The PDK used here is IHP SG13G2 with a modified .lib file: the timing, capacitance and power values were changed, while the .lef, .gds and wire RC files are unchanged. All results below are for the modified .lib, and differ from what the original PDK gives.

File: src/rtl/sobolrng_mdim.sv
// Multi-dimensional Sobol sequence generator: DIM samples per step, run-time loadable direction vectors.
// Latency: a sample accepted at an edge is replaced by the next sample in the following cycle (1 sample/cycle).
// Backpressure: iReady=0 holds oRand and the sequence state; optional macro SOBOLRNG_SCRAMBLE_EN adds per-dimension digital shift.
module sobolrng_mdim #(
   parameter int BITWIDTH = 8,
   parameter int DIM      = 2,
   parameter int DIMW     = (DIM > 1) ? $clog2(DIM) : 1,
   parameter int IDXW     = (BITWIDTH > 1) ? $clog2(BITWIDTH) : 1
) (
   input  logic                    iClk,
   input  logic                    iRstN,
   input  logic                    iStart,
   input  logic                    iStop,
   input  logic                    iClr,
   input  logic                    iDvWe,
   input  logic [DIMW-1:0]         iDvDim,
   input  logic [IDXW-1:0]         iDvIdx,
   input  logic [BITWIDTH-1:0]     iDvData,
   input  logic                    iSeedWe,
   input  logic [DIM*BITWIDTH-1:0] iSeed,
   input  logic                    iReady,
   output logic                    oValid,
   output logic [DIM*BITWIDTH-1:0] oRand,
   output logic                    oWrap,
   output logic                    oBusy
);

   localparam logic [0:0]          S_IDLE = 1'b0;
   localparam logic [0:0]          S_RUN  = 1'b1;
   localparam logic [BITWIDTH-1:0] LP_ONE = {{(BITWIDTH-1){1'b0}}, 1'b1};

   logic [0:0]          r_state;
   logic [BITWIDTH-1:0] r_cnt;
   logic [BITWIDTH-1:0] r_x  [DIM];
   logic [BITWIDTH-1:0] r_dv [DIM][BITWIDTH];
   logic                r_wrap;

   logic                w_xfer;
   logic                w_last;
   logic [BITWIDTH-1:0] w_onehot;
   logic [BITWIDTH-1:0] w_sel [DIM];

   assign oValid   = (r_state == S_RUN);
   assign oBusy    = (r_state == S_RUN);
   assign oWrap    = r_wrap;
   assign w_xfer   = oValid & iReady;
   // All-ones counter is the last point of the period; the next transfer wraps to sample 0.
   assign w_last   = &r_cnt;
   // One-hot of the lowest zero bit of the counter picks the direction vector for this step.
   assign w_onehot = ~r_cnt & (r_cnt + LP_ONE);

   // Run/idle control; a simultaneous start and stop in RUN resolves to stop.
   always_ff @(posedge iClk) begin
      if (!iRstN) begin
         r_state <= S_IDLE;
      end else begin
         case (r_state)
            S_IDLE:  if (iStart) r_state <= S_RUN;
            S_RUN:   if (iStop)  r_state <= S_IDLE;
            default:             r_state <= S_IDLE;
         endcase
      end
   end

   // Direction-vector file: van der Corput on reset, writable only while idle; out-of-range writes match no entry.
   always_ff @(posedge iClk) begin
      if (!iRstN) begin
         for (int d = 0; d < DIM; d++) begin
            for (int i = 0; i < BITWIDTH; i++) begin
               r_dv[d][i] <= LP_ONE << (BITWIDTH - 1 - i);
            end
         end
      end else if (iDvWe && (r_state == S_IDLE)) begin
         for (int d = 0; d < DIM; d++) begin
            for (int i = 0; i < BITWIDTH; i++) begin
               if ((int'(iDvDim) == d) && (int'(iDvIdx) == i)) begin
                  r_dv[d][i] <= iDvData;
               end
            end
         end
      end
   end

   // Per-dimension vector select as an OR of one-hot-gated entries (no wide mux).
   always_comb begin
      for (int d = 0; d < DIM; d++) begin
         w_sel[d] = '0;
         for (int i = 0; i < BITWIDTH; i++) begin
            w_sel[d] = w_sel[d] | (r_dv[d][i] & {BITWIDTH{w_onehot[i]}});
         end
      end
   end

   // Sequence state: clear beats a coincident transfer; the wrap transfer returns every dimension to zero.
   always_ff @(posedge iClk) begin
      if (!iRstN) begin
         r_cnt <= '0;
         for (int d = 0; d < DIM; d++) r_x[d] <= '0;
      end else if (iClr) begin
         r_cnt <= '0;
         for (int d = 0; d < DIM; d++) r_x[d] <= '0;
      end else if (w_xfer) begin
         if (w_last) begin
            r_cnt <= '0;
            for (int d = 0; d < DIM; d++) r_x[d] <= '0;
         end else begin
            r_cnt <= r_cnt + LP_ONE;
            for (int d = 0; d < DIM; d++) r_x[d] <= r_x[d] ^ w_sel[d];
         end
      end
   end

   // Wrap flag is high for exactly the cycle that shows the restarted sample 0.
   always_ff @(posedge iClk) begin
      if (!iRstN) begin
         r_wrap <= 1'b0;
      end else begin
         r_wrap <= w_xfer & w_last & ~iClr;
      end
   end

`ifdef SOBOLRNG_SCRAMBLE_EN
   logic [BITWIDTH-1:0] r_seed [DIM];

   // Seed load is accepted in any state; clear leaves the seeds alone.
   always_ff @(posedge iClk) begin
      if (!iRstN) begin
         for (int d = 0; d < DIM; d++) r_seed[d] <= '0;
      end else if (iSeedWe) begin
         for (int d = 0; d < DIM; d++) r_seed[d] <= iSeed[d*BITWIDTH +: BITWIDTH];
      end
   end

   // Output is register XOR register: random digital shift of each dimension.
   always_comb begin
      oRand = '0;
      for (int d = 0; d < DIM; d++) begin
         oRand[d*BITWIDTH +: BITWIDTH] = r_x[d] ^ r_seed[d];
      end
   end
`else
   logic w_unused_seed;
   assign w_unused_seed = ^{iSeedWe, iSeed};

   // Output is the raw sample register of each dimension.
   always_comb begin
      oRand = '0;
      for (int d = 0; d < DIM; d++) begin
         oRand[d*BITWIDTH +: BITWIDTH] = r_x[d];
      end
   end
`endif

endmodule

File: config.mk
export PLATFORM = ihp-sg13g2
export DESIGN_NAME = sobolrng_mdim
export DESIGN_NICKNAME = d
export VERILOG_FILES = /design/src/rtl/sobolrng_mdim.sv
export SDC_FILE = /design/constraint.sdc
export NUM_CORES = 1
export LEC_CHECK = 0
export BUFFER_PORTS_ARGS = -buffer_cell sg13g2_buf_4
export CAP_MARGIN = 20
export CORE_ASPECT_RATIO = 1.75
export CORE_MARGIN = 25
export CORE_UTILIZATION = 62
export DETAILED_ROUTE_END_ITERATION = 16
export LIB_FILES = /design/modified/sg13g2_stdcell_typ_1p20V_25C.lib
export PLACE_DENSITY_LB_ADDON = 0.25
export SLEW_MARGIN = 0
export SYNTH_ARGS = -nofsm -noshare
export SYNTH_HDL_FRONTEND = slang
export SYNTH_SLANG_ARGS = --single-unit
File: constraint.sdc
create_clock -name iClk -period 1.8 [get_ports iClk]
set_clock_uncertainty 0.1 [all_clocks]
set_input_delay 0.18 -clock iClk [delete_from_list [all_inputs] [get_ports iClk]]
set_output_delay 0.18 -clock iClk [all_outputs]
set_load 0.05 [all_outputs]
File: ihp-sg13g2_excerpts/config.mk
# Some lines of ihp-sg13g2/config.mk
# The design's config.mk overrides what is set with ?=.
export DONT_USE_CELLS += \
sg13g2_lgcp_1 \
sg13g2_sighold \
sg13g2_slgcp_1 \
sg13g2_dfrbp_2
export IO_PLACER_V ?= Metal2
export IO_PLACER_H ?= Metal3
export MIN_ROUTING_LAYER    ?= Metal2
export MAX_ROUTING_LAYER    ?= Metal5
File: ihp-sg13g2_excerpts/tech.lef
# Some lines of ihp-sg13g2/lef/sg13g2_tech.lef
LAYER Metal1
  TYPE ROUTING ;
  DIRECTION HORIZONTAL ;
  PITCH 0.42 ;
  WIDTH 0.16 ;
END Metal1
LAYER Metal2
  TYPE ROUTING ;
  DIRECTION VERTICAL ;
  PITCH 0.48 ;
  WIDTH 0.20 ;
END Metal2
LAYER Metal3
  TYPE ROUTING ;
  DIRECTION HORIZONTAL ;
  PITCH 0.42 ;
  WIDTH 0.20 ;
END Metal3
LAYER Metal4
  TYPE ROUTING ;
  DIRECTION VERTICAL ;
  PITCH 0.48 ;
  WIDTH 0.20 ;
END Metal4
LAYER Metal5
  TYPE ROUTING ;
  DIRECTION HORIZONTAL ;
  PITCH 0.42 ;
  WIDTH 0.20 ;
END Metal5
# Some lines of ihp-sg13g2/lef/sg13g2_stdcell.lef
SITE CoreSite
  CLASS CORE ;
  SIZE 0.48 BY 3.78 ;
END CoreSite
File: ihp-sg13g2_excerpts/setRC.tcl
# Some lines of ihp-sg13g2/setRC.tcl
# kohm/um and pF/um, for estimates until the routed wires are extracted.
set_layer_rc -layer Metal2 -resistance 2.53519E-03 -capacitance 1.69121E-04
set_layer_rc -layer Metal3 -resistance 1.54329E-03 -capacitance 1.82832E-04
set_layer_rc -layer Metal4 -resistance 6.31424E-04 -capacitance 1.66454E-04
set_layer_rc -layer Metal5 -resistance 6.84051E-04 -capacitance 8.57431E-05
set_wire_rc -signal -resistance 2.07259E-03 -capacitance 1.73072E-04
set_wire_rc -clock -resistance 2.48603E-03 -capacitance 1.44812E-04
File: ihp-sg13g2_excerpts/modified/cells.lib
/* modified .lib: these are not the original PDK's values */
/* Excerpt of the modified library that the flow read. It holds, for a selection of cell families,
   the type with the most instances after synthesis (run 1). It also covers part of the worst setup
   path after layout (run 1). Delay tables are given for some arcs of that path, cut to the rows and
   columns near its slews and loads. Of an arc's conditions, only those that set its delay on the
   path are kept. The other tables are samples, cut to their first index points. Other cells,
   attributes and tables are omitted. */
/* /design/modified/sg13g2_stdcell_typ_1p20V_25C.lib (modified) */
library (sg13g2_stdcell_typ_1p20V_25C) {
  delay_model : table_lookup;
  capacitive_load_unit (1,pf);
  leakage_power_unit : "1pW";
  time_unit : "1ns";
  voltage_unit : "1V";
  input_threshold_pct_fall : 50;
  input_threshold_pct_rise : 50;
  nom_voltage : 1.2;
  output_threshold_pct_fall : 50;
  output_threshold_pct_rise : 50;
  slew_lower_threshold_pct_fall : 20;
  slew_lower_threshold_pct_rise : 20;
  slew_upper_threshold_pct_fall : 80;
  slew_upper_threshold_pct_rise : 80;
  power_lut_template (POWER_7x7ds1) {
    variable_1 : input_transition_time;
    variable_2 : total_output_net_capacitance;
  }
  lu_table_template (TIMING_DELAY_7x7ds1) {
    variable_1 : input_net_transition;
    variable_2 : total_output_net_capacitance;
  }
  power_lut_template (passive_POWER_7x1ds1) {
    variable_1 : input_transition_time;
  }
  cell (sg13g2_a21oi_1) {
    area : 9.072;
    cell_leakage_power : 123.635;
    pin (Y) {
      direction : "output";
      function : "!((A1*A2)+B1)";
    }
    pin (A1) {
      direction : "input";
      capacitance : 0.00334545;
    }
    pin (A2) {
      direction : "input";
      capacitance : 0.00338493;
    }
    pin (B1) {
      direction : "input";
      capacitance : 0.0031949;
    }
  }
  cell (sg13g2_a221oi_1) {
    area : 14.5152;
    pin (Y) {
      direction : "output";
      function : "!((A1*A2)+(B1*B2)+C1)";
      timing () {
        related_pin : "B2";
        timing_sense : negative_unate;
        timing_type : combinational;
        when : "(A1 * !A2 * B1 * !C1)";
        cell_fall (TIMING_DELAY_7x7ds1) {
          index_1 ("0.0966, 0.174, 0.3294");
          index_2 ("0.001, 0.0234");
          values ( \
            "0.0520044, 0.118378", \
            "0.0652763, 0.139572", \
            "0.0840931, 0.174676" \
          );
        }
      }
    }
    pin (A1) {
      direction : "input";
      capacitance : 0.00329287;
    }
    pin (A2) {
      direction : "input";
      capacitance : 0.00333274;
    }
    pin (B1) {
      direction : "input";
      capacitance : 0.00324623;
    }
    pin (B2) {
      direction : "input";
      capacitance : 0.00335285;
    }
    pin (C1) {
      direction : "input";
      capacitance : 0.00317005;
    }
  }
  cell (sg13g2_and2_1) {
    area : 9.072;
    cell_leakage_power : 161.004;
    pin (X) {
      direction : "output";
      function : "(A*B)";
      timing () {
        related_pin : "A";
        timing_sense : positive_unate;
        timing_type : combinational;
        cell_rise (TIMING_DELAY_7x7ds1) {
          index_1 ("0.0186, 0.0966");
          index_2 ("0.001, 0.0234, 0.039");
          values ( \
            "0.0483972, 0.0986099, 0.130513", \
            "0.0718957, 0.122819, 0.154667" \
          );
        }
      }
    }
    pin (A) {
      direction : "input";
      capacitance : 0.00305107;
    }
    pin (B) {
      direction : "input";
      capacitance : 0.00304334;
    }
  }
  cell (sg13g2_buf_1) {
    area : 7.2576;
    cell_leakage_power : 180.92;
    pin (X) {
      direction : "output";
      function : "A";
      timing () {
        related_pin : "A";
        timing_sense : positive_unate;
        timing_type : combinational;
        cell_rise (TIMING_DELAY_7x7ds1) {
          index_1 ("0.0966, 0.174, 0.3294");
          index_2 ("0.0234, 0.039, 0.0648");
          values ( \
            "0.0790908, 0.102224, 0.140286", \
            "0.0905129, 0.113602, 0.151728", \
            "0.107433, 0.130479, 0.168432" \
          );
        }
      }
    }
    pin (A) {
      direction : "input";
      capacitance : 0.00278397;
    }
  }
  cell (sg13g2_dfrbpq_1) {
    area : 48.9888;
    cell_leakage_power : 592.199;
    pin (Q) {
      direction : "output";
      function : "IQ";
      timing () {
        related_pin : "CLK";
        timing_sense : non_unate;
        timing_type : rising_edge;
        cell_rise (TIMING_DELAY_7x7ds1) {
          index_1 ("0.0186, 0.0966, 0.174");
          index_2 ("0.0234, 0.039");
          values ( \
            "0.121856, 0.14568", \
            "0.142836, 0.166724", \
            "0.156888, 0.180769" \
          );
        }
      }
    }
    pin (CLK) {
      direction : "input";
      capacitance : 0.00332362;
      internal_power () {
        rise_power (passive_POWER_7x1ds1) {
          index_1 ("0.0186, 0.0966");
          values ( \
            "0.00729089, 0.00703593" \
          );
        }
      }
    }
    pin (D) {
      direction : "input";
      capacitance : 0.00170354;
    }
    pin (RESET_B) {
      direction : "input";
      capacitance : 0.00610399;
    }
    ff (IQ,IQN) {
      clear : "RESET_B'";
      clocked_on : "CLK";
      next_state : "D";
    }
  }
  cell (sg13g2_inv_1) {
    area : 5.4432;
    cell_leakage_power : 117.186;
    pin (Y) {
      direction : "output";
      function : "!(A)";
      timing () {
        related_pin : "A";
        timing_sense : negative_unate;
        timing_type : combinational;
        cell_rise (TIMING_DELAY_7x7ds1) {
          index_1 ("0.0186, 0.0966");
          index_2 ("0.001, 0.0234");
          values ( \
            "0.0131614, 0.054334", \
            "0.0254934, 0.0815226" \
          );
        }
      }
    }
    pin (A) {
      direction : "input";
      capacitance : 0.00332624;
    }
  }
  cell (sg13g2_mux2_1) {
    area : 18.144;
    cell_leakage_power : 524.702;
    pin (X) {
      direction : "output";
      function : "(!S*A0)+(S*A1)";
      timing () {
        related_pin : "S";
        timing_sense : negative_unate;
        timing_type : combinational;
        when : "(A0 * !A1)";
        cell_fall (TIMING_DELAY_7x7ds1) {
          index_1 ("0.0966, 0.174");
          index_2 ("0.001, 0.0234");
          values ( \
            "0.0842761, 0.116619", \
            "0.0947003, 0.126985" \
          );
        }
      }
      internal_power () {
        related_pin : "S";
        rise_power (POWER_7x7ds1) {
          index_1 ("0.0186, 0.0966, 0.174");
          index_2 ("0.001, 0.0234");
          values ( \
            "0.00580913, 0.00605272", \
            "0.00575068, 0.00598191", \
            "0.00573071, 0.00591663" \
          );
        }
      }
    }
    pin (A0) {
      direction : "input";
      capacitance : 0.00328105;
    }
    pin (A1) {
      direction : "input";
      capacitance : 0.00340384;
    }
    pin (S) {
      direction : "input";
      capacitance : 0.00595937;
    }
  }
  cell (sg13g2_nand2_1) {
    area : 7.2576;
    cell_leakage_power : 144.617;
    pin (Y) {
      direction : "output";
      function : "!(A*B)";
      internal_power () {
        related_pin : "B";
        rise_power (POWER_7x7ds1) {
          index_1 ("0.0186, 0.0966");
          index_2 ("0.001, 0.0234, 0.039");
          values ( \
            "0.00153452, 0.00165058, 0.00163117", \
            "0.00141451, 0.0015435, 0.00154758" \
          );
        }
      }
    }
    pin (A) {
      direction : "input";
      capacitance : 0.00297251;
    }
    pin (B) {
      direction : "input";
      capacitance : 0.00306746;
    }
  }
  cell (sg13g2_nand4_1) {
    area : 10.8864;
    pin (Y) {
      direction : "output";
      function : "!(A*B*C*D)";
      timing () {
        related_pin : "B";
        timing_sense : negative_unate;
        timing_type : combinational;
        cell_fall (TIMING_DELAY_7x7ds1) {
          index_1 ("0.0186, 0.0966");
          index_2 ("0.001, 0.0234, 0.039");
          values ( \
            "0.0370361, 0.129583, 0.193197", \
            "0.0504943, 0.146237, 0.210163" \
          );
        }
      }
    }
    pin (A) {
      direction : "input";
      capacitance : 0.00295716;
    }
    pin (B) {
      direction : "input";
      capacitance : 0.00310065;
    }
    pin (C) {
      direction : "input";
      capacitance : 0.00311994;
    }
    pin (D) {
      direction : "input";
      capacitance : 0.00308932;
    }
  }
  cell (sg13g2_nor2_1) {
    area : 7.2576;
    cell_leakage_power : 177.456;
    pin (Y) {
      direction : "output";
      function : "!(A+B)";
      timing () {
        related_pin : "B";
        timing_sense : negative_unate;
        timing_type : combinational;
        cell_rise (TIMING_DELAY_7x7ds1) {
          index_1 ("0.0966, 0.174");
          index_2 ("0.0234, 0.039, 0.0648");
          values ( \
            "0.138168, 0.199499, 0.300667", \
            "0.160785, 0.222992, 0.324112" \
          );
        }
      }
    }
    pin (A) {
      direction : "input";
      capacitance : 0.00285824;
    }
    pin (B) {
      direction : "input";
      capacitance : 0.00274392;
    }
  }
  cell (sg13g2_o21ai_1) {
    area : 9.072;
    cell_leakage_power : 234.284;
    pin (Y) {
      direction : "output";
      function : "!((A1+A2)*B1)";
      timing () {
        related_pin : "A1";
        timing_sense : negative_unate;
        timing_type : combinational;
        cell_rise (TIMING_DELAY_7x7ds1) {
          index_1 ("0.0186, 0.0966");
          index_2 ("0.001, 0.0234");
          values ( \
            "0.0461206, 0.154303", \
            "0.0657903, 0.176662" \
          );
        }
      }
    }
    pin (A1) {
      direction : "input";
      capacitance : 0.00421444;
    }
    pin (A2) {
      direction : "input";
      capacitance : 0.00417575;
    }
    pin (B1) {
      direction : "input";
      capacitance : 0.00401204;
    }
  }
  cell (sg13g2_or3_1) {
    area : 12.7008;
    cell_leakage_power : 182.885;
    pin (X) {
      direction : "output";
      function : "(A+B+C)";
      timing () {
        related_pin : "A";
        timing_sense : positive_unate;
        timing_type : combinational;
        cell_rise (TIMING_DELAY_7x7ds1) {
          index_1 ("0.0186, 0.0966, 0.174");
          index_2 ("0.001, 0.0234, 0.039");
          values ( \
            "0.0426072, 0.08725, 0.116099", \
            "0.0695917, 0.114495, 0.143317", \
            "0.0879377, 0.133562, 0.162359" \
          );
        }
      }
    }
    pin (A) {
      direction : "input";
      capacitance : 0.00311308;
    }
    pin (B) {
      direction : "input";
      capacitance : 0.00303316;
    }
    pin (C) {
      direction : "input";
      capacitance : 0.0028837;
    }
  }
  cell (sg13g2_tiehi) {
    area : 7.2576;
    cell_leakage_power : 72.5826;
    pin (L_HI) {
      direction : "output";
      function : "1";
    }
  }
  cell (sg13g2_xnor2_1) {
    area : 14.5152;
    cell_leakage_power : 333.052;
    pin (Y) {
      direction : "output";
      function : "!(A^B)";
      timing () {
        related_pin : "A";
        timing_sense : non_unate;
        timing_type : combinational;
        cell_rise (TIMING_DELAY_7x7ds1) {
          index_1 ("0.0186, 0.0966, 0.174");
          index_2 ("0.001, 0.0234");
          values ( \
            "0.0489565, 0.167773", \
            "0.073744, 0.196725", \
            "0.0891425, 0.22173" \
          );
        }
      }
    }
    pin (A) {
      direction : "input";
      capacitance : 0.00562179;
    }
    pin (B) {
      direction : "input";
      capacitance : 0.00508831;
    }
  }
}
The following results are with the modified .lib, not the original.
Use of the excerpt's cells after synthesis (run 1) --
Cells by type:
- dfrbpq_1 | number 154, total area 7544.3 um^2
- nand2_1 | number 119, total area 863.7 um^2
- o21ai_1 | number 81, total area 734.8 um^2
- mux2_1 | number 76, total area 1378.9 um^2
- buf_1 | number 65, total area 471.7 um^2
- nor2_1 | number 46, total area 333.8 um^2
- a21oi_1 | number 40, total area 362.9 um^2
- and2_1 | number 23, total area 208.7 um^2
- a221oi_1 | number 16, total area 232.2 um^2
- inv_1 | number 6, total area 32.7 um^2
- xnor2_1 | number 5, total area 72.6 um^2
- or3_1 | number 3, total area 38.1 um^2
- nand4_1 | number 2, total area 21.8 um^2
- tiehi | number 1, total area 7.3 um^2
- other types (13) | number 170, total area 1832.4 um^2
- all cells | number 807, total area 14135.8 um^2

Slew, load and delay along the final worst setup path (run 1) --
Loads are pin plus wire capacitance. Wire resistance can move a delay away from a plain table lookup.
Start of the path: path kind reg2reg, clock arrival at the launching flip-flop 0.1922 ns
Arcs:
- dfrbpq_1 | timing arc CLK to Q, edges rise to rise, input wire delay 0.0000 ns, slew at the input 0.0137 ns, fanout 7, load capacitance 0.0355 pF, arc delay 0.1388 ns
- nand4_1 | timing arc B to Y, edges rise to fall, input wire delay 0.0004 ns, slew at the input 0.0820 ns, fanout 2, load capacitance 0.0147 pF, arc delay 0.1062 ns
- nor2_1 | timing arc B to Y, edges fall to rise, input wire delay 0.0002 ns, slew at the input 0.1003 ns, fanout 5, load capacitance 0.0339 pF, arc delay 0.1798 ns
- buf_1 | timing arc A to X, edges rise to rise, input wire delay 0.0005 ns, slew at the input 0.1969 ns, fanout 7, load capacitance 0.0480 pF, arc delay 0.1287 ns
- buf_1 | timing arc A to X, edges rise to rise, input wire delay 0.0010 ns, slew at the input 0.1065 ns, fanout 8, load capacitance 0.0478 pF, arc delay 0.1158 ns
- a221oi_1 | timing arc B2 to Y, edges rise to fall, input wire delay 0.0020 ns, slew at the input 0.1058 ns, fanout 1, load capacitance 0.0039 pF, arc delay 0.0624 ns
- a21oi_1 | timing arc A2 to Y, edges fall to rise, input wire delay 0.0000 ns, slew at the input 0.0510 ns, fanout 1, load capacitance 0.0301 pF, arc delay 0.1547 ns
- mux2_1 | timing arc S to X, edges rise to fall, input wire delay 0.0013 ns, slew at the input 0.1740 ns, fanout 1, load capacitance 0.0039 pF, arc delay 0.0988 ns
End of the path: arrival 1.1827 ns, required time 1.8318 ns, setup slack 0.6491 ns

The following results are with the modified .lib, not the original.
==> results of run 1 <==
final cells by class:
class                   instances  area [um^2]  share of cell area, %
flip-flops and latches        154         7540                   43.5
multi-input cells             569         5930                   34.2
clock buffers                  49         1500                   8.67
repair buffers                118         1190                   6.85
tie cells                     154         1120                   6.44
clock inverters                 6         32.7                  0.188
inverters                       6         32.7                  0.188
cells by family (layout without fill, tap and decap cells):
group / Yosys count / after routing / share of synthesized area [%]
and+or+nand+nor: 322 / 322 / 19.7
AOI/OAI and AO/OA: 163 / 163 / 11.7
DFF: 154 / 154 / 53.4
buffers and inverters: 83 / 179 / 4.65
muxes: 76 / 76 / 9.75
xor gates and xnor gates: 8 / 8 / 0.821
other: 1 / 154 / 0.0513
Yosys cell counts, drive strengths merged, types with 16 or more instances:
cell,count
a221oi,16
nand2b,44
a21oi,40
dfrbpq,154
o21ai,81
nand2,119
nand3b,35
nor2,47
nand3,21
buf,77
a21o,22
nor2b,17
and2,23
mux2,76
critical path, delay by kind of cell, from the launching register on:
kind                   cells  cell delay [ns]
and+or+nand+nor            2             0.29
buffers and inverters      2             0.25
AOI/OAI and AO/OA          2             0.21
DFF                        1             0.14
muxes                      1             0.10
power by group through the flow:
stage                     registers (uW)  logic, uW  clock network, uW
after floorplan                     3210        221                  0
after global placement              3170        378                  0
after detailed placement            3170        389                  0
after CTS                           3160        401               3450
after global routing                3170        449               3590
final                               3160        412               3440
repair_timing:
action | in CTS | in global routing
endpoints found under the hold margin | 22 | 0
setup buffers | 0 | 0
hold buffers | 7 | 0
per-layer routing:
layer | vias to the layer above | wire length (um)
Metal5 | - | 15
Metal4 | 6 | 2290
Metal3 | 276 | 10600
Metal2 | 3021 | 16300
Metal1 | 3215 | -
cells in the final DEF (no fill, tap or decap):
cell           synthesis  final
nand3_1               21     21
buf_4                  8     37
xnor2_1                5      5
nor2b_1               17     17
buf_16                 0     16
nor2_2                 1      1
or3_1                  3      3
nand2b_1              44     44
or2_1                  1      1
nand2_1              119    119
mux2_1                76     76
o21ai_1               81     81
a21oi_1               40     40
dlygate4sd3_1          0      7
a21o_1                22     22
inv_1                  6     12
nand3b_1              35     35
tiehi                  1    154
dfrbpq_1             154    154
nor3_2                 2      2
nor2_1                46     46
nand4_1                2      2
buf_1                 65     74
and2_1                23     23
buf_8                  0     33
nor3_1                 8      8
a22oi_1                4      4
a221oi_1              16     16
xor2_1                 3      3
state kept, by name, indices dropped and copies added (netlist names):
register  cells
r_dv        128
oBusy         1
r_x          16
r_cnt         8
oWrap         1
final timing paths:
check	start	endpoint	cells after the start
hold / removal	iStop	oBusy$_SDFF_PN0_	3
hold reg to reg	r_dv[0][14]$_DFFE_PP_	r_dv[0][14]$_DFFE_PP_	1
setup / recovery	r_cnt[2]$_SDFFE_PP0P_	r_x[0][13]$_SDFFCE_PN0P_	7
setup reg to reg	r_cnt[2]$_SDFFE_PP0P_	r_x[0][13]$_SDFFCE_PN0P_	7
stage by stage:
stage	utilization [%]	std cells	cell area, um^2	worst slack (ns)	hold WS (ns)
global route	77.9	1056	17300	0.569	0.00462
finish	77.9	1056	17300	0.649	0.0164
CTS	77.9	1056	17300	0.649	0.00690
floorplan	-	960	15200	0.929	0.0502
detailed placement	70.5	994	15700	0.638	0.0607
global placement	70.5	994	15700	0.657	0.0568
==> results.json, run 1 <==
{
  "worstHoldPathType": "input pin to flip-flop",
  "syn_avg_cell_area_um2": 17.5,
  "cts_root_buffer": "buf_8",
  "reg2reg_slack_ns": 0.65,
  "syn_inst": 807,
  "setup_tns_ns": 0,
  "seq_power_share_pct": 45.1,
  "cts_tree": "built",
  "period_needed_ns": 1.15,
  "rsz0062_at_grt": "false",
  "ctsResizeCount": 0,
  "comb_power_share_pct": 5.9,
  "die_h_um": 250,
  "io_buffers": 37,
  "remaining_drc_errors": 0,
  "clkLatencyLatePin_ns": 0.20,
  "metal4_usage_pct": 1.16,
  "grt_pass1_wl_um": 45300,
  "grt-ovfl-total": 0,
  "fmax_mhz": 869,
  "nWellTaps": 0,
  "core-area_um2": 22300,
  "grt_pass1_vias": 6509,
  "p_per_area_nw_per_um2": 404,
  "area_growth_syn_to_layout_pct": 22.7,
  "peakVddDrop_mv": 10.7,
  "swShare_pct": 23.6,
  "relSlewSlack_pct": 85.8,
  "busiest_layer": "Metal2",
  "yosys_most_used_dff": "dfrbpq_1",
  "synth.top_cell.area_share_pct": 53.4,
  "cts_buffer_depth": 3,
  "clock-sinks": 154,
  "wl_um": 29100,
  "start_util_pct": 63.5,
  "max-cap-violations": 0,
  "globalRoutemetal3Util_pct": 12.8,
  "drt-vias-per-instance": 6.17,
  "wl_per_cell_um": 27.6,
  "clockPowerShare_pct": 49.1,
  "drv_fanout": 1,
  "yosysTopAreaCell": "dfrbpq_1",
  "drt_iter0_drc": 490,
  "rows": 52,
  "dieArea_um2": 41000,
  "worstPathRequired_ns": 1.83,
  "drive_gt1_share_pct": 8.43,
  "final_nets": 1088,
  "ys_seq_area_share_pct": 53.4,
  "metal2_usage_pct": 27.3,
  "hold_viol": 0,
  "grt_max_degree": 17,
  "synth_warnings": 1,
  "tightest_slew_ns": 0.355,
  "synth_area_leaders": "dfrbpq_1 53%, mux2_1 9.8%, nand2_1 6.1%",
  "dpl.hpwl_um": 22000,
  "ys_types": 27,
  "leakage_uw": 0.584,
  "path_cells": "nand4_1 -> nor2_1 -> buf_1 -> buf_1 -> a221oi_1 -> a21oi_1 -> mux2_1",
  "worst_setup_path_end_kind": "flip-flop",
  "max_stage_delay_ns": 0.18,
  "vias": 6518,
  "critPathArrivalTime_ns": 1.18,
  "worst-setup-path-type": "flip-flop to flip-flop",
  "gp_congestion": 0.511,
  "finalSetupViolCount": 0,
  "die_x_um": 164,
  "detail-route-antenna-nets": 0,
  "h-tree-depth": 5,
  "cts.clk_slew.worst_paths_ns": 0.01,
  "path_max_fanout": 8,
  "start_kind": "flip-flop",
  "power.total_uw": 7010,
  "ys_seq_elements": 154,
  "grt.total_usage_pct": 9.89,
  "cell_internal_pwr_uw": 5360,
  "path_common_cell": "buf_1",
  "power.switching_uw": 1650,
  "slowest_stage": "nor2_1",
  "num_antenna_cells": 0,
  "period_share_pct": 63.9,
  "slew_viol_final": 0,
  "synthesis.area_um2": 14100,
  "outcome": "finished with violations",
  "io_pins": 55,
  "violations": "fanout limit",
  "antenna_found_initial": 0,
  "fill_cells": 918,
  "numCtsBuffers": 49,
  "first_pass_iters": 5
}
(Power assumes the default switching activity.)
==> run 2: changes to the inputs <==
Settings changed: CORE_UTILIZATION 62 to 54.
Clock period 1.8 ns to 1 ns, I/O delays scaled along.
The following results are with the modified .lib, not the original.
==> results.json, run 2 (same netlist as run 1, synthesis figures left out) <==
{
  "crit_buf_inv": 1,
  "nWellTaps": 0,
  "start_util_pct": 55.0,
  "cts_setup_buffers": 0,
  "worstHoldPathType": "input pin to flip-flop",
  "area_growth_syn_to_layout_pct": 25.7,
  "max_stage_delay_ns": 0.16,
  "cts.clk_slew.worst_paths_ns": 0.01,
  "final_cell_mix": "154 x dfrbpq_1, 154 x tiehi, 119 x nand2_1",
  "violations": "fanout limit",
  "grt_max_degree": 17,
  "dpl.hpwl_um": 21400,
  "hold_viol": 0,
  "drt_iter0_drc": 433,
  "cp.depth": 6,
  "cts_tree": "built",
  "worst-setup-path-type": "flip-flop to flip-flop",
  "post-route-util_pct": 69.1,
  "slowest_stage": "a21oi_1",
  "max-cap-violations": 0,
  "place_ws_ns": 0.105,
  "power.total_uw": 12700,
  "grt.total_usage_pct": 8.51,
  "leakage_uw": 0.824,
  "drv_fanout": 1,
  "num_antenna_cells": 0,
  "dieArea_um2": 45500,
  "cts_buffer_depth": 3,
  "core-area_um2": 25700,
  "io_buffers": 37,
  "globalRoutemetal3Util_pct": 10.7,
  "final_nets": 1114,
  "top_regs": "r_dv: 128 flops, r_x: 16 flops, r_cnt: 8 flops",
  "r2r_cells": 6,
  "ctsResizeCount": 0,
  "grt_pass1_wl_um": 42900,
  "rsz0062_at_grt": "false",
  "detail-route-antenna-nets": 0,
  "p_per_area_nw_per_um2": 714,
  "regMostFlops": "r_dv",
  "fill_cells": 1197,
  "peakVddDrop_mv": 18.3,
  "grt-ovfl-total": 0,
  "period_needed_ns": 0.916,
  "outcome": "finished with violations",
  "grt_pass1_vias": 6138,
  "numCtsBuffers": 49,
  "drive_gt1_share_pct": 10.5,
  "drt-vias-per-instance": 5.79,
  "start_kind": "flip-flop",
  "finalSetupViolCount": 0,
  "clock-sinks": 154,
  "clkLatencyLatePin_ns": 0.20,
  "io_pins": 55,
  "slew_viol_final": 0,
  "cts_root_buffer": "buf_8",
  "first_pass_iters": 5,
  "tightest_slew_ns": 0.214,
  "largest_reg_flops": 128,
  "h-tree-depth": 5,
  "remaining_drc_errors": 0,
  "stdcell_area_um2": 17800,
  "worst_setup_path_end_kind": "flip-flop",
  "min_path_cells": 4,
  "metal4_usage_pct": 0.284,
  "rows": 56,
  "path_cells": "nand4_1 -> nor3_2 -> a21oi_1 -> buf_2 -> and2_1 -> mux2_1",
  "fmax_mhz": 1090,
  "fin_ws_ns": 0.0839,
  "gp_congestion": 0.492,
  "busiest_layer": "Metal2",
  "wl_per_cell_um": 25.7,
  "die_x_um": 172,
  "wl_um": 27800,
  "relSlewSlack_pct": 91.5,
  "postPlaceCellArea_um2": 16000,
  "metal2_usage_pct": 24.6,
  "cp_top_family": "simple AND/OR/NAND/NOR gates",
  "worstPathRequired_ns": 1.03,
  "die_h_um": 264,
  "vias": 6263,
  "antenna_found_initial": 0,
  "period_share_pct": 91.6,
  "path_max_fanout": 8,
  "setup_tns_ns": 0,
  "critPathArrivalTime_ns": 0.94
}
==> run 2: changes by cell type in the layout (fill, tap and decap cells not counted), sizes merged <==
cell	delta
buf	+20
dlygate4sd3	+6
==> run 2: layer usage <==
| layer | vias up | wire [um] |
|---|---|---|
| Metal2 | 2763 | 16300 |
| Metal4 | 4 | 1780 |
| Metal3 | 226 | 9710 |
| Metal1 | 3270 | - |
| Metal5 | - | 6 |
==> run 2: stage by stage <==
step                instances  hold WS, ns
finish                   1082       0.0277
global route             1082       0.0234
CTS                      1082      0.00976
detailed placement       1014       0.0589
global placement         1014       0.0568
floorplan                 960       0.0502
==> run 2: final cells by class <==
| type | count | area, um^2 | share of cell area [%] |
|---|---|---|---|
| Sequential cell | 154 | 7540 | 42.5 |
| Multi-Input combinational cell | 569 | 5930 | 33.4 |
| Timing Repair Buffer | 144 | 1610 | 9.06 |
| Clock buffer | 49 | 1500 | 8.47 |
| Tie cell | 154 | 1120 | 6.29 |
| Clock inverter | 6 | 32.7 | 0.184 |
| Inverter | 6 | 32.7 | 0.184 |
==> run 2: worst paths after layout <==
kind	from	end	slack, ns
max	r_cnt[2]$_SDFFE_PP0P_	r_x[0][2]$_SDFFCE_PN0P_	0.08
min	iDvIdx[1]	r_dv[1][1]$_SDFFCE_PN0P_	0.03
max reg2reg	r_cnt[2]$_SDFFE_PP0P_	r_x[0][2]$_SDFFCE_PN0P_	0.08
min reg2reg	r_dv[1][30]$_SDFFCE_PN0P_	r_dv[1][30]$_SDFFCE_PN0P_	0.06
==> run 2: power breakdown <==
part,internal (uW),total (uW),switching [uW]
Sequential,5620,5690,69.6
Combinational,266,769,503
Clock,3800,6230,2430
Total,9690,12700,3000
==> run 2: what timing repair did <==
item | in CTS | in global routing
endpoints found under the hold margin | 73 | 0
hold buffers | 13 | 0
setup endpoints to repair | 0 | 0
==> run 2: tightest hold or removal path, delay by kind of cell <==
kind | cells | cell delay, ns
buffers and inverters | 1 | 0.04
and+or+nand+nor | 2 | 0.09
AOI/OAI and AO/OA | 1 | 0.06
==> run 3: changes to the inputs <==
==> constraint.sdc (replaced) <==
create_clock -name iClk -period 1 [get_ports iClk]
set_clock_uncertainty 0.1 [all_clocks]
set_input_delay 0.25 -clock iClk [delete_from_list [all_inputs] [get_ports iClk]]
set_output_delay 0.25 -clock iClk [all_outputs]
set_load 0.005 [all_outputs]
The following results are with the modified .lib, not the original.
==> results.json, run 3 (same netlist as run 1, synthesis figures left out) <==
{
  "cp.depth": 7,
  "period_share_pct": 92.9,
  "start_kind": "flip-flop",
  "cts_tree": "built",
  "grt_max_degree": 17,
  "stdcell_area_um2": 17900,
  "slowest_stage": "nand4_1",
  "detail-route-antenna-nets": 0,
  "min_path_cells": 3,
  "cts-hold-fix-buffers": 0,
  "final_nets": 1121,
  "die_h_um": 264,
  "rows": 56,
  "area_growth_syn_to_layout_pct": 26.4,
  "postPlaceCellArea_um2": 16300,
  "fill_cells": 1186,
  "vias": 6323,
  "gp_congestion": 0.480,
  "worst-setup-path-type": "flip-flop to flip-flop",
  "r2r_cells": 7,
  "grt.total_usage_pct": 8.58,
  "grt_pass1_wl_um": 43100,
  "relSlewSlack_pct": 91.6,
  "wl_metal3_um": 9700,
  "cts.clk_slew.worst_paths_ns": 0.01,
  "remaining_drc_errors": 0,
  "final_cell_mix": "154 x dfrbpq_1, 154 x tiehi, 119 x nand2_1",
  "num_antenna_cells": 0,
  "regMostFlops": "r_dv",
  "clock-sinks": 154,
  "wl_metal4_um": 1720,
  "die_x_um": 172,
  "wl_um": 28200,
  "drv_fanout": 1,
  "drt_iter0_drc": 444,
  "dpl.hpwl_um": 21900,
  "slew_viol_final": 0,
  "top_regs": "r_dv: 128 flops, r_x: 16 flops, r_cnt: 8 flops",
  "hold_viol": 0,
  "outcome": "finished with violations",
  "grt-ovfl-total": 0,
  "setup_tns_ns": 0,
  "finalSetupViolCount": 0,
  "worst_setup_path_end_kind": "flip-flop",
  "max_stage_delay_ns": 0.12,
  "crit_buf_inv": 2,
  "cts_root_buffer": "buf_8",
  "period_needed_ns": 0.929,
  "clkLatencyLatePin_ns": 0.19,
  "drt-vias-per-instance": 5.81,
  "tightest_slew_ns": 0.211,
  "wl_per_cell_um": 25.9,
  "cts_setup_buffers": 0,
  "dieArea_um2": 45500,
  "io_buffers": 37,
  "antenna_found_initial": 0,
  "ctsResizeCount": 0,
  "largest_reg_flops": 128,
  "core-area_um2": 25700,
  "path_max_fanout": 8,
  "fmax_mhz": 1080,
  "violations": "fanout limit",
  "worstHoldPathType": "input pin to flip-flop",
  "h-tree-depth": 5,
  "first_pass_iters": 4,
  "path_cells": "buf_1 -> nand4_1 -> buf_1 -> a21oi_1 -> a221oi_1 -> a21oi_1 -> mux2_1",
  "io_pins": 55,
  "grt_pass1_vias": 6222,
  "nWellTaps": 0,
  "rsz0062_at_grt": "false",
  "cp_top_family": "compound AO/OA/AOI/OAI gates",
  "highest_layer": "Metal4",
  "wl_metal2_um": 16800,
  "start_util_pct": 55.0,
  "max-cap-violations": 0,
  "worstPathRequired_ns": 1.03,
  "leakage_uw": 0.821,
  "p_per_area_nw_per_um2": 704,
  "drive_gt1_share_pct": 12.5,
  "cts_buffer_depth": 3,
  "critPathArrivalTime_ns": 0.96,
  "numCtsBuffers": 49,
  "peakVddDrop_mv": 15.0
}
## run 3: changes by cell type in the layout (fill, tap and decap cells not counted), sizes merged
cell,delta
dlygate4sd3,-13
buf,+20
## run 3: layer usage
layer / track usage [%] / vias up
Metal5: 0 / -
Metal4: 0.451 / 0
Metal1: - / 3282
Metal2: 24.7 / 2828
Metal3: 10.7 / 213
## run 3: final cells by class
class / instances / area, um^2 / share of cell area [%]
multi-input cells: 569 / 5930 / 33.2
repair buffers: 151 / 1710 / 9.56
clock inverters: 6 / 32.7 / 0.183
inverters: 6 / 32.7 / 0.183
tie cells: 154 / 1120 / 6.26
clock buffers: 49 / 1500 / 8.42
flip-flops and latches: 154 / 7540 / 42.2
## run 3: per-stage QoR
step,power [uW],std cells,setup WS [ns],hold slack (ns),util [%]
after floorplan,6080,960,0.0728,0.0502,-
after global placement,6360,1034,0.0518,0.0569,63.5
after detailed placement,6380,1034,0.0370,0.0595,63.5
after CTS,12600,1089,0.0833,0.0357,69.5
after global routing,13000,1089,0.0116,0.0380,69.5
final,12600,1089,0.0708,0.0568,69.5
## run 3: path summary, 6_finish.rpt
path	startpoint	end	slack [ns]
hold reg to reg	r_dv[0][11]$_DFFE_PP_	r_dv[0][11]$_DFFE_PP_	0.06
setup / recovery	r_cnt[2]$_SDFFE_PP0P_	r_x[0][7]$_SDFFCE_PN0P_	0.07
hold / removal	iDvData[6]	r_dv[0][62]$_DFFE_PP_	0.06
setup reg to reg	r_cnt[2]$_SDFFE_PP0P_	r_x[0][7]$_SDFFCE_PN0P_	0.07
## run 3: power breakdown
group          switching, uW  internal (uW)
Sequential              69.1           5620
Clock                   2400           3800
Combinational            414            265
Total                   2890           9680
## run 3: worst min-delay path, stage by stage
cell and delay (ns):
buf_4 0.04, nand2_1 0.02, o21ai_1 0.02
